**src/rtl/axi_arbiter_w.sv**
```systemverilog
// Round-robin write-channel arbiter for four AXI masters sharing one slave write path.
// Holds each grant from address phase through the write response and flags WLAST/AWLEN mismatches.
module axi_arbiter_w (
  input  logic       ACLK,
  input  logic       ARESET,
  input  logic       m0_AWVALID,
  input  logic       m1_AWVALID,
  input  logic       m2_AWVALID,
  input  logic       m3_AWVALID,
  input  logic       s_AWVALID,
  input  logic       m_AWREADY,
  input  logic [7:0] s_AWLEN,
  input  logic       s_WVALID,
  input  logic       m_WREADY,
  input  logic       s_WLAST,
  input  logic       m_BVALID,
  input  logic       s_BREADY,
  output logic       m0_wgrnt,
  output logic       m1_wgrnt,
  output logic       m2_wgrnt,
  output logic       m3_wgrnt,
  output logic [1:0] wowner,
  output logic       wbusy,
  output logic       burst_err
);

  typedef enum logic [1:0] {
    IDLE = 2'd0,
    ADDR = 2'd1,
    DATA = 2'd2,
    RESP = 2'd3
  } state_t;

  state_t      state;
  state_t      state_nxt;
  logic [3:0]  grant;
  logic [3:0]  grant_nxt;
  logic [1:0]  owner_nxt;
  logic [7:0]  len_q;
  logic [7:0]  len_nxt;
  logic [7:0]  beat_cnt;
  logic [7:0]  beat_nxt;
  logic [7:0]  beat_inc;
  logic        wlast_seen;
  logic        wlast_nxt;
  logic [8:0]  total_q;
  logic [8:0]  total_nxt;
  logic [8:0]  beat_total;
  logic        complete;
  logic [8:0]  cmp_total;
  logic [7:0]  cmp_len;
  logic        err_nxt;
  logic        aw_hs;
  logic        w_hs;
  logic        b_hs;
  logic [3:0]  req;
  logic        found;
  logic [1:0]  winner;
  logic [1:0]  cand;

  assign aw_hs = s_AWVALID & m_AWREADY;
  assign w_hs  = s_WVALID & m_WREADY;
  assign b_hs  = m_BVALID & s_BREADY;
  assign req   = {m3_AWVALID, m2_AWVALID, m1_AWVALID, m0_AWVALID};

  // Search starts just above the previous owner and wraps, so every requester gets a turn.
  always_comb begin
    found  = 1'b0;
    winner = wowner;
    cand   = wowner;
    for (int k = 0; k < 4; k++) begin
      cand = wowner + 2'd1 + 2'(k);
      if (!found && req[cand]) begin
        found  = 1'b1;
        winner = cand;
      end
    end
  end

  // The WLAST beat is added on top of the saturated count so a 256-beat burst totals 256.
  assign beat_inc   = (beat_cnt == 8'hFF) ? beat_cnt : beat_cnt + 8'd1;
  assign beat_total = {1'b0, beat_cnt} + 9'd1;

  always_comb begin
    state_nxt = state;
    grant_nxt = grant;
    owner_nxt = wowner;
    len_nxt   = len_q;
    beat_nxt  = beat_cnt;
    wlast_nxt = wlast_seen;
    total_nxt = total_q;
    complete  = 1'b0;
    cmp_total = total_q;
    cmp_len   = len_q;

    case (state)
      IDLE: begin
        beat_nxt  = 8'd0;
        wlast_nxt = 1'b0;
        total_nxt = 9'd0;
        if (found) begin
          grant_nxt = 4'b0001 << winner;
          owner_nxt = winner;
          state_nxt = ADDR;
        end
      end

      ADDR: begin
        if (w_hs) begin
          beat_nxt = beat_inc;
          if (s_WLAST && !wlast_seen) begin
            wlast_nxt = 1'b1;
            total_nxt = beat_total;
          end
        end
        // W data may arrive ahead of the address, so completion can happen right here.
        if (aw_hs) begin
          len_nxt = s_AWLEN;
          if (wlast_seen) begin
            complete  = 1'b1;
            cmp_total = total_q;
            cmp_len   = s_AWLEN;
            state_nxt = RESP;
          end else if (w_hs && s_WLAST) begin
            complete  = 1'b1;
            cmp_total = beat_total;
            cmp_len   = s_AWLEN;
            state_nxt = RESP;
          end else begin
            state_nxt = DATA;
          end
        end
      end

      DATA: begin
        if (w_hs) begin
          beat_nxt = beat_inc;
          if (s_WLAST) begin
            wlast_nxt = 1'b1;
            total_nxt = beat_total;
            complete  = 1'b1;
            cmp_total = beat_total;
            cmp_len   = len_q;
            state_nxt = RESP;
          end
        end
      end

      RESP: begin
        if (b_hs) begin
          grant_nxt = 4'b0000;
          beat_nxt  = 8'd0;
          wlast_nxt = 1'b0;
          total_nxt = 9'd0;
          state_nxt = IDLE;
        end
      end

      default: begin
        grant_nxt = 4'b0000;
        state_nxt = IDLE;
      end
    endcase

    err_nxt = complete && (cmp_total != ({1'b0, cmp_len} + 9'd1));
  end

  // Reset parks wowner at 3 so master 0 is first in line afterwards.
  always_ff @(posedge ACLK) begin
    if (ARESET) begin
      state      <= IDLE;
      grant      <= 4'b0000;
      wowner     <= 2'd3;
      len_q      <= 8'd0;
      beat_cnt   <= 8'd0;
      wlast_seen <= 1'b0;
      total_q    <= 9'd0;
      burst_err  <= 1'b0;
    end else begin
      state      <= state_nxt;
      grant      <= grant_nxt;
      wowner     <= owner_nxt;
      len_q      <= len_nxt;
      beat_cnt   <= beat_nxt;
      wlast_seen <= wlast_nxt;
      total_q    <= total_nxt;
      burst_err  <= err_nxt;
    end
  end

  assign m0_wgrnt = grant[0];
  assign m1_wgrnt = grant[1];
  assign m2_wgrnt = grant[2];
  assign m3_wgrnt = grant[3];
  assign wbusy    = |grant;

endmodule

```
**config.mk**
```make
export PLATFORM = asap7
export DESIGN_NAME = axi_arbiter_w
export DESIGN_NICKNAME = d
export VERILOG_FILES = /design/src/rtl/axi_arbiter_w.sv
export SDC_FILE = /design/constraint.sdc
export NUM_CORES = 1
export LEC_CHECK = 0
export BUFFER_PORTS_ARGS = -buffer_cell BUFx2_ASAP7_75t_R
export CAP_MARGIN = 20
export CORE_UTILIZATION = 34
export CORNER = TC
export CTS_BUF_LIST = BUFx8_ASAP7_75t_R
export CTS_CLUSTER_SIZE = 12
export DETAILED_ROUTE_END_ITERATION = 7
export GPL_TIMING_DRIVEN = 1
export PLACE_DENSITY = 0.52
export SLEW_MARGIN = 25
export SYNTH_ARGS = -nofsm -noshare
export SYNTH_HDL_FRONTEND = slang
export SYNTH_SLANG_ARGS = --single-unit
```
**constraint.sdc**
```tcl
# times in ps, capacitances in fF
create_clock -name ACLK -period 899 [get_ports ACLK]
set_clock_uncertainty 15 [all_clocks]
set_input_delay 0 -clock ACLK [delete_from_list [all_inputs] [get_ports ACLK]]
set_output_delay 0 -clock ACLK [all_outputs]
set_load 3 [all_outputs]
```
==> results of run 1 <==
-- worst register-to-register path, stage delays in order (launching register included) --
cell,delay [ps]
DFFHQNx1,84
INVx1,43
AND4x1,72
NAND2x1,49
AO21x1,44
XOR2x2,38
XNOR2x2,34
OR4x1,35
OA211x2,32
-- cells in the mapped netlist, types with 2 or more instances --
master	count
DFFHQNx1	35
BUFx6f	3
BUFx2	10
AO32x1	4
INVx1	30
OR2x2	8
OA211x2	27
AND3x1	10
AO21x1	33
BUFx3	3
NAND2x1	32
AND2x2	13
NOR2x1	13
NAND3x1	4
AND4x1	6
OAI21x1	5
AOI21x1	4
OR4x1	3
OA21x2	18
OAI22x1	8
XOR2x2	11
AO22x1	4
AOI221x1	2
XNOR2x1	2
XNOR2x2	8
OR3x1	13
-- kinds of logic after synthesis --
logic type | share of synthesized area [%]
DFF | 26.9
and+or+nand+nor | 26.2
AOI/OAI and AO/OA | 30.7
xor gates and xnor gates | 8.96
buffers and inverters | 7.23
-- worst paths after layout --
kind / start / end / slack (ps) / cells past startpoint
setup reg to reg: state[0] / burst_err / 451 / 8
setup / recovery: state[0] / burst_err / 451 / 8
hold reg to reg: wlast_seen / wlast_seen / 54 / 1
hold / removal: ARESET / grant[2] / 2 / 4
-- power groups by stage --
stage | Sequential [W] | Combinational, W | Clock (W)
CTS | 0.0000537 | 0.0000353 | 0.0000385
floorplan | 0.0000540 | 0.0000300 | 0
detailed placement | 0.0000552 | 0.0000340 | 0
global placement | 0.0000552 | 0.0000339 | 0
finish | 0.0000537 | 0.0000350 | 0.0000377
global route | 0.0000539 | 0.0000369 | 0.0000398
-- through the flow --
step | total power, W | instances | setup slack, ps
3_3_place_gp | 0.0000891 | 403 | 461
4_1_cts | 0.000127 | 427 | 451
2_1_floorplan | 0.0000840 | 315 | 543
5_1_grt | 0.000131 | 427 | 433
3_5_place_dp | 0.0000892 | 403 | 452
6_report | 0.000126 | 427 | 451
-- flip-flops by register name, indices dropped and copies added, names as in the netlist --
register,cells
grant,4
wlast_seen,1
beat_cnt,8
wowner,2
total_q,9
burst_err,1
state,2
len_q,8
-- final cells by class --
type | instances | area (um^2)
Inverter | 30 | 1.31
Fill cell | 567 | 65.1
Sequential cell | 35 | 10.2
Tap cell | 76 | 2.22
Clock buffer | 5 | 0.875
Clock inverter | 3 | 0.190
Multi-Input combinational cell | 234 | 25.0
Timing Repair Buffer | 44 | 3.21
-- repair_timing --
action	in CTS	in global routing
setup endpoints to repair	0	0
endpoints found under the hold margin	18	0
hold buffers	16	0
-- layer usage --
metal | part of all wire [%] | global-route usage [%]
M5 | 3.8 | 2.24
M4 | 4.8 | 1.50
M7 | 0 | 0
M6 | 0 | 0
M3 | 49 | 11.7
M2 | 42 | 12.6
==> impl_results.md, run 1 <==
- Status: completed
- Final hold violation count: 0
- Cells along the critical path: INVx1, AND4x1, NAND2x1, AO21x1, XOR2x2, XNOR2x2, OR4x1, OA211x2
- Type of origin of the critical path: flip-flop
- Routed Antenna Nets: 0
- Fin area: 43.0 um^2
- Via count: 2804
- M3 routed WL: 361 um
- Num rows: 38
- WL final: 732 um
- Post-synthesis cell count: 315
- Post_cts resized: 0
- Dpl cell area: 40.7 um^2
- Worst-Margin Slew: 161 ps
- Die area: 158 um^2
- Hold_ws: 1.63 ps
- Post-DR vias/cell: 6.57
- RSZ-0062 raised after global routing: no
- Leading cell type in the layout, fill and taps excluded: BUFx2
- Worst skew pair latency: 48 ps
- Core ar.: 108 um^2
- Register share of total power: 42.5%
- M4 Wirelength: 35 um
- Crit path required time: 928 ps
- Post-synth top area share: 26.9%
- Leak: 38.7 nW
- Switch Pwr: 0.0000387 W
- Clk pwr share: 29.8%
- Arr. time, crit path: 477 ps
- GRT Overall Usage: 5.77%
- Total global routing overflow: 0
- Placed wire-length estimate: 551 um
- I/O pins: 29
- Setup TNS: 0 ps
- #FFs+latches synth: 35
- Nets@finish: 371
- Internal cell power: 0.0000876 W
- Worst-path clk slew: 16 ps
- Crit end category: flip-flop
- Max Root-Sink Buffers: 2
- # Post-CTS Setup Buffers: 0
- Wire length per cell: 1.71 um
- Seq/Total Area, Yosys: 26.9%
- Number of remaining DRC errors: 0
- Most frequent cells in the layout: BUFx2, DFFHQNx1, AO21x1, NAND2x1, INVx1
- Min cycle time layout: 448 ps
- Crit path max-delay family: simple AND/OR/NAND/NOR gates
- Slew headroom: 49.5%
- # setup viols final: 0
- Max-slew violations: 0
- Synth warn: 1
- Ratio of cells with drive above 1 in the final layout: 39.9%
- Port Buf Inserts: 28
- Maximum fanout along the worst path: 13
- Core Util, Final: 39.8%
- Synth Cell Area: 37.9 um^2
- Async SR Flop Fraction: 0%
- Violation count after the first detailed-route iteration: 56
- CTS H-tree depth: 2
- Max Fclk: 2230 MHz
- Comb power frac: 27.7%
- Gp weighted congestion: 0.541
- Tightest Hold Check Type: input pin to flip-flop
- WP buf/inv: 1
- CTS buffer count: 5
- Largest area contributor in the netlist: DFFHQNx1
- CTS tree: done
- Wl on M2: 307 um
- ANT cells: 0
- Starting Density: 35.1%
- Period utilization: 49.8%
- Largest net degree at the start of global routing: 26
- First-pass GRT wire length: 1210 um
- Synth cell types: 32
- Top_reg_cell synth: DFFHQNx1
- Peak supply drop: 0.982 mV
- Syn_area_per_cell: 0.120 um^2
- Largest stage delay on the critical path: 84 ps
- Sinks on Clock Net: 35
- Root Driver: BUFx8
- P&R area growth vs syn: 13.3%
- Vias in the first global route: 2671
- Post-synthesis net count: 336
- Largest cells by area after synthesis: DFFHQNx1, OA211x2, AO21x1, NAND2x1, OA21x2
- Pwr dens: 2940 nW/um^2
- Maxcap violations: 0
- Die W: 12.6 um
- Setup CP Type: flip-flop to flip-flop
- Die Y: 12.6 um
- DRT Pass-1 Iters: 3
- Switching Fraction: 30.7%
- CP max-delay cell: DFFHQNx1
(Power assumes the default switching activity.)
==> inputs of run 2 (changes only) <==
ABC_AREA = 1   (was unset)
PLACE_DENSITY = 0.53   (was 0.52)
clock period = 370 ps   (was 899 ps; I/O delays follow)
==> run 2 against run 1 <==
Against the previous run:
- utilization increased by 1.1 points
- synthesized cell count grew 33%
- first-iteration DRC count fell by 41%
- fmax rose by 26%
- non-clock buffer count rose by 35
- clock-buffer cell count unchanged
- sequential cell count stayed put
- critical path depth grew 2
- register-to-register slack lost 440 ps
- via count increased by 25%
- routed wire length rose by 24%
==> impl_results.md, run 2 <==
- Worst-Margin Slew: 150 ps (-11.9 ps)
- Post-synthesis net count: 439 (+31%)
- Leading cell type in the layout, fill and taps excluded: INVx1
- Dpl cell area: 52.9 um^2 (+30%)
- Largest cells by area after synthesis: DFFHQNx1, NAND2x1, NOR2x1, AOI21x1, OAI21x1
- Die area: 192 um^2 (+22%)
- Wire length per cell: 1.58 um (-8.0%)
- Status: completed
- Routed Antenna Nets: 0 (unchanged)
- FF+latch area: 10.2 um^2 (unchanged)
- CTS tree: done
- Peak supply drop: 4.48 mV (+360%)
- Type of origin of the critical path: flip-flop
- Worst-path clk slew: 16 ps (about the same)
- Syn_area_per_cell: 0.114 um^2 (-5.0%)
- Slew headroom: 53.3% (+3.7 points)
- Maxcap violations: 0 (unchanged)
- I/O pins: 29 (unchanged)
- Crit path required time: 392 ps (-535 ps)
- First-pass GRT wire length: 1530 um (+26%)
- CTS buffer count: 5 (unchanged)
- CTS H-tree depth: 2 (unchanged)
- Sinks on Clock Net: 35 (unchanged)
- Reg with most FFs: total_q
- Port Buf Inserts: 28 (unchanged)
- Setup CP Type: flip-flop to flip-flop
- Synth warn: 1 (unchanged)
- Nets@finish: 511 (+38%)
- Die W: 13.9 um (+10%)
- Max Root-Sink Buffers: 2 (unchanged)
- Num rows: 43 (+13%)
- Tightest Hold Check Type: input pin to flip-flop
- Via count: 3495 (+25%)
- RSZ-0062 raised after global routing: no
- Async SR Flop Fraction: 0% (unchanged)
- Ratio of cells with drive above 1 in the final layout: 33.0% (-6.9 points)
- Post-DR vias/cell: 6.06 (-7.8%)
- Total global routing overflow: 0 (unchanged)
- Pwr dens: 15300 nW/um^2 (+420%)
- Max FFs per register: 9 (unchanged)
- Multi-input logic area: 33.4 um^2 (+34%)
- # setup viols final: 0 (unchanged)
- Vias in the first global route: 3381 (+27%)
- GRT Overall Usage: 6.07% (+0.31 points)
- Setup TNS: 0 ps (unchanged)
- Most frequent cells in the layout: INVx1, BUFx2, NAND2x1, NOR2x1, DFFHQNx1
- Number of remaining DRC errors: 0 (unchanged)
- Core ar.: 137 um^2 (+27%)
- Largest regs: total_q x9, beat_cnt x8, len_q x8
- Maximum fanout along the worst path: 7 (-6)
- Commonest cells post-synth: INVx1, NAND2x1, NOR2x1
- Largest net degree at the start of global routing: 20 (-23%)
- Max Used Layer: M5
- Violation count after the first detailed-route iteration: 33 (-41%)
- Seq/Total Area, Yosys: 21.4% (-5.6 points)
- P&R area growth vs syn: 17.5%
- Largest area contributor in the netlist: DFFHQNx1
- Max Fclk: 2820 MHz (+26%)
- Starting Density: 34.8% (-0.29 points)
- Worst skew pair latency: 49 ps (about the same)
- Root Driver: BUFx8
- DRT Pass-1 Iters: 3 (unchanged)
- Fillers: 730 (+29%)
- Post-synth top area share: 21.4% (-5.6 points)
- Crit end category: flip-flop
- #FFs+latches synth: 35 (unchanged)
- Final hold violation count: 0 (unchanged)
- M4 Wirelength: 36 um (+2.9%)
- Period utilization: 95.9% (+46 points)
- WL final: 910 um (+24%)
- Fin area: 56.1 um^2 (+31%)
- Synth cell types: 33 (+3.1%)
- Leak: 49.2 nW (+27%)
- Most common cell in the netlist: INVx1
- Post-synthesis cell count: 418 (+33%)
- Synth Cell Area: 47.8 um^2 (+26%)
- Min cycle time layout: 355 ps (-93.3 ps)
- Gp weighted congestion: 0.533 (-1.5%)
- Placed wire-length estimate: 707 um (+28%)
- Die Y: 13.9 um (+10%)
- Arr. time, crit path: 377 ps (-100 ps)
- ANT cells: 0 (unchanged)
- Top_reg_cell synth: DFFHQNx1
- M3 routed WL: 443 um (+23%)
- Wl on M2: 408 um (+33%)
- Max-slew violations: 0 (unchanged)
## run 2: changes by cell type in the layout (fill, tap and decap cells not counted), sizes merged, moves of 9 or more
cell	previous run	this run
NOR2	13	53
BUF	49	84
INV	33	63
AOI21	4	33
NAND2	32	59
OAI21	5	28
OA211	27	5
NAND3	4	20
XNOR2	10	1
## run 2: final timing paths
path / slack, ps / from / depth (start not counted) / to
worst max-delay path: 15 / state[1] / 10 / total_q[6]
worst max register to register: 15 / state[1] / 10 / total_q[6]
worst min register to register: 41 / len_q[6] / 1 / len_q[6]
worst min-delay path: 4 / ARESET / 3 / beat_cnt[5]
## run 2: timing repair
item / 4_1_cts / 5_1_grt
setup buffers: 0 / 4
setup endpoints to repair: 0 / 2
gates resized for setup: 0 / 1
hold buffers: 24 / 0
endpoints found under the hold margin: 21 / 0
## run 2: routing by layer
metal,vias to the layer above,global-route usage [%]
M2,1902,14.3
M1,1504,-
M3,68,11.9
M5,0,1.76
M4,21,1.64
M7,-,0
M6,0,0
## run 2: kinds of logic (layout without fill, tap and decap cells)
| logic type | after synthesis | in the layout | share of synthesized area (%) |
|---|---|---|---|
| simple gates | 170 | 171 | 36.9 |
| compound gates | 129 | 129 | 29.6 |
| buf+inv | 75 | 147 | 9.06 |
| flops | 35 | 35 | 21.4 |
| xor+xnor | 9 | 9 | 3.05 |
## run 2: critical path, cell delays in order (launching register included)
cell	delay, ps
DFFHQNx1	68
BUFx3	32
NOR2x1	18
INVx1	23
AO21x1	32
INVx1	19
AO21x1	25
AO21x1	25
INVx1	31
OA21x2	33
OA21x2	21
## run 2: final cells by class
class                      instances  area share [%]
clock buffer                       5            1.56
clock inverter                     3           0.260
inverter                          60            4.80
multi-input combinational        309            59.5
sequential                        35            18.2
tap                               86            4.47
timing repair buffer              79            11.3
## run 2: stage by stage
stage	std cells	setup slack [ps]	total power [W]	utilization [%]	hold slack (ps)
6_report	577	15.3	0.000862	40.9	3.77
5_1_grt	577	0.875	0.000902	40.9	7.30
4_1_cts	572	3.99	0.000865	40.5	3.17
3_5_place_dp	540	0.900	0.000768	38.5	14.4
3_3_place_gp	540	5.64	0.000764	38.5	14.2
2_1_floorplan	418	8.61	0.000685	-	-4.16
## run 2: report_power, final
part	internal (W)	leakage (nW)	switching (W)	total, W
Clock	0.0000477	1.30	0.0000429	0.0000906
Sequential	0.000168	7.78	0.0000268	0.000195
Combinational	0.000240	40.1	0.000336	0.000576
Total	0.000456	49.2	0.000406	0.000862
==> inputs of run 3 (changes only) <==
MAX_ROUTING_LAYER = M5   (was unset)
==> run 3 against run 2 <==
Against the previous run:
- final cell count increased by 0.69%
- sequential power about the same
- routed wire length increased by 1.1%
- utilization increased by 0.34 points
- critical path depth increased by 3
- combinational power increased by 0.7%
- critical path type unchanged
- largest power group unchanged
==> impl_results.md, run 3 (synthesis results as in run 2) <==
- CP max-delay cell: DFFHQNx1
- Reg with most FFs: total_q
- Internal cell power: 0.000459 W (+0.69%)
- Violation count after the first detailed-route iteration: 42 (+27%)
- Tot Pwr: 0.000866 W (+0.56%)
- Largest stage delay on the critical path: 64 ps (-4 ps)
- Placed wire-length estimate: 714 um (+0.99%)
- Vias in the first global route: 3387 (+0.18%)
- Gp weighted congestion: 0.558 (+4.8%)
- WP buf/inv: 2 (-2)
- Type of origin of the critical path: flip-flop
- CTS buffer count: 5 (unchanged)
- Worst-path clk slew: 16 ps (about the same)
- Cells along the critical path: INVx4, AND2x4, NAND2x2, BUFx6f, OAI21x1, NAND2x2, NAND2x2, NOR2x2, NAND3x1, XOR2x1, NAND3x1, NOR2x1, AOI21x1
- Post-DR vias/cell: 5.99 (-1.1%)
- Most frequent cells in the layout: INVx1, BUFx2, NAND2x1, NOR2x1, DFFHQNx1
- First-pass GRT wire length: 1540 um (+0.79%)
- Tightest Hold Check Type: input pin to flip-flop
- Max FFs per register: 9 (unchanged)
- Dpl cell area: 52.9 um^2 (unchanged)
- Crit path max-delay family: simple AND/OR/NAND/NOR gates
- Root Driver: BUFx8
- Core Util, Final: 41.2% (+0.34 points)
- Ratio of cells with drive above 1 in the final layout: 33.9% (+0.95 points)
- Die area: 192 um^2 (unchanged)
- Setup CP Type: flip-flop to flip-flop
- Fin area: 56.6 um^2 (+0.83%)
- Register share of total power: 22.5% (about the same)
- Leading cell type in the layout, fill and taps excluded: INVx1
- Die W: 13.9 um (unchanged)
- CTS H-tree depth: 2 (unchanged)
- Max Fclk: 2810 MHz (-0.30%)
- Sinks on Clock Net: 35 (unchanged)
- Crit end category: flip-flop
- ANT cells: 0 (unchanged)
- Period utilization: 96.2% (+0.28 points)
- Max Root-Sink Buffers: 2 (unchanged)
- Final hold violation count: 0 (unchanged)
- Largest net degree at the start of global routing: 20 (unchanged)
- Final setup margin: 14.2 ps (-1.05 ps)
- Routed Antenna Nets: 0 (unchanged)
- Wire length per cell: 1.58 um (+0.40%)
- M3 routed WL: 439 um (-0.90%)
- Num rows: 43 (unchanged)
- DRT Pass-1 Iters: 3 (unchanged)
- P&R area growth vs syn: 18.5%
- Pwr dens: 15300 nW/um^2 (-0.27%)
- I/O pins: 29 (unchanged)
- Wl on M2: 414 um (+1.5%)
- Leak: 50.3 nW (+2.3%)
- Port Buf Inserts: 28 (unchanged)
- Via count: 3481 (-0.40%)
- Switching Fraction: 47.0% (-0.065 points)
- Total global routing overflow: 0 (unchanged)
- Number of remaining DRC errors: 0 (unchanged)
- Arr. time, crit path: 376 ps (about the same)
- Final Non-Filler Cells: 581 (+0.69%)
- Die Y: 13.9 um (unchanged)
- Status: completed
- Worst skew pair latency: 48 ps (about the same)
- Clk pwr share: 10.6% (about the same)
- M4 Wirelength: 41 um (+14%)
- Crit path required time: 391 ps (about the same)
- Fillers: 717 (-1.8%)
- GRT Overall Usage: 8.01% (+1.9 points)
- Switch Pwr: 0.000407 W (+0.42%)
- Largest regs: total_q x9, beat_cnt x8, len_q x8
- Comb power frac: 66.9% (about the same)
- Worst path most repeated cell: NAND2x2
- Max-slew violations: 0 (unchanged)
- Nets@finish: 515 (+0.78%)
- Core ar.: 137 um^2 (unchanged)
- Min cycle time layout: 356 ps (+1.05 ps)
- Placed Cells: 540 (unchanged)
- Maximum fanout along the worst path: 11 (+4)
- Maxcap violations: 0 (unchanged)
- # setup viols final: 0 (unchanged)
- Worst-Margin Slew: 152 ps (+2.47 ps)
- Starting Density: 34.8% (unchanged)
- Pre-CTS setup slack: -0.00475 ps (-0.905 ps)
- WL final: 920 um (+1.1%)
- Slew headroom: 52.5% (-0.77 points)
- CTS tree: done
- Peak supply drop: 4.58 mV (+2.2%)
-- run 3: cell count changes in the layout (fill, tap and decap cells not counted) --
cell and change:
BUFx3 +4, BUFx6f +1, NAND2x1 -2, NAND2x2 +1
-- run 3: per-layer routing --
| metal | track usage (%) | share of wire [%] | vias up |
|---|---|---|---|
| M6 | - | 0 | 0 |
| M5 | 1.88 | 2.7 | 0 |
| M4 | 1.33 | 4.5 | 21 |
| M7 | - | 0 | - |
| M2 | 14.7 | 45 | 1854 |
| M3 | 12.0 | 48 | 95 |
| M1 | - | - | 1511 |
-- run 3: final timing paths --
check | slack [ps] | depth (start not counted) | startpoint | to
max | 14 | 13 | state[0] | burst_err
min | 3 | 3 | ARESET | beat_cnt[4]
max reg2reg | 14 | 13 | state[0] | burst_err
min reg2reg | 41 | 1 | len_q[4] | len_q[4]
-- run 3: power by group through the flow --
stage	clock network (W)	logic, W	registers [W]
floorplan	0	0.000491	0.000194
global placement	0	0.000565	0.000199
detailed placement	0	0.000570	0.000199
CTS	0.0000934	0.000577	0.000195
global route	0.0000969	0.000614	0.000197
finish	0.0000915	0.000580	0.000195
-- run 3: tightest hold or removal path, stage by stage --
cell	delay, ps
BUFx2	13
BUFx2	44
AOI21x1	17
-- run 3: timing repair --
item / in CTS / in global routing
setup buffers: 0 / 9
gates resized for setup: 0 / 2
hold endpoints to repair: 21 / 0
hold buffers: 24 / 0
endpoints found under the setup margin: 0 / 2
-- run 3: stage by stage --
step                hold WS, ps  setup TNS (ps)
CTS                        2.47               0
finish                     2.91               0
floorplan                 -4.16               0
global route               5.28          -0.768
global placement           14.2               0
detailed placement         14.2        -0.00475
-- run 3: cell type report --
class	count	area, um^2	share of cell area, %
inverter	60	2.70	4.76
clock buffer	5	0.875	1.55
clock inverter	3	0.146	0.258
timing repair buffer	84	6.82	12.1
sequential	35	10.2	18.0
tap	86	2.51	4.43
multi-input combinational	308	33.4	58.9
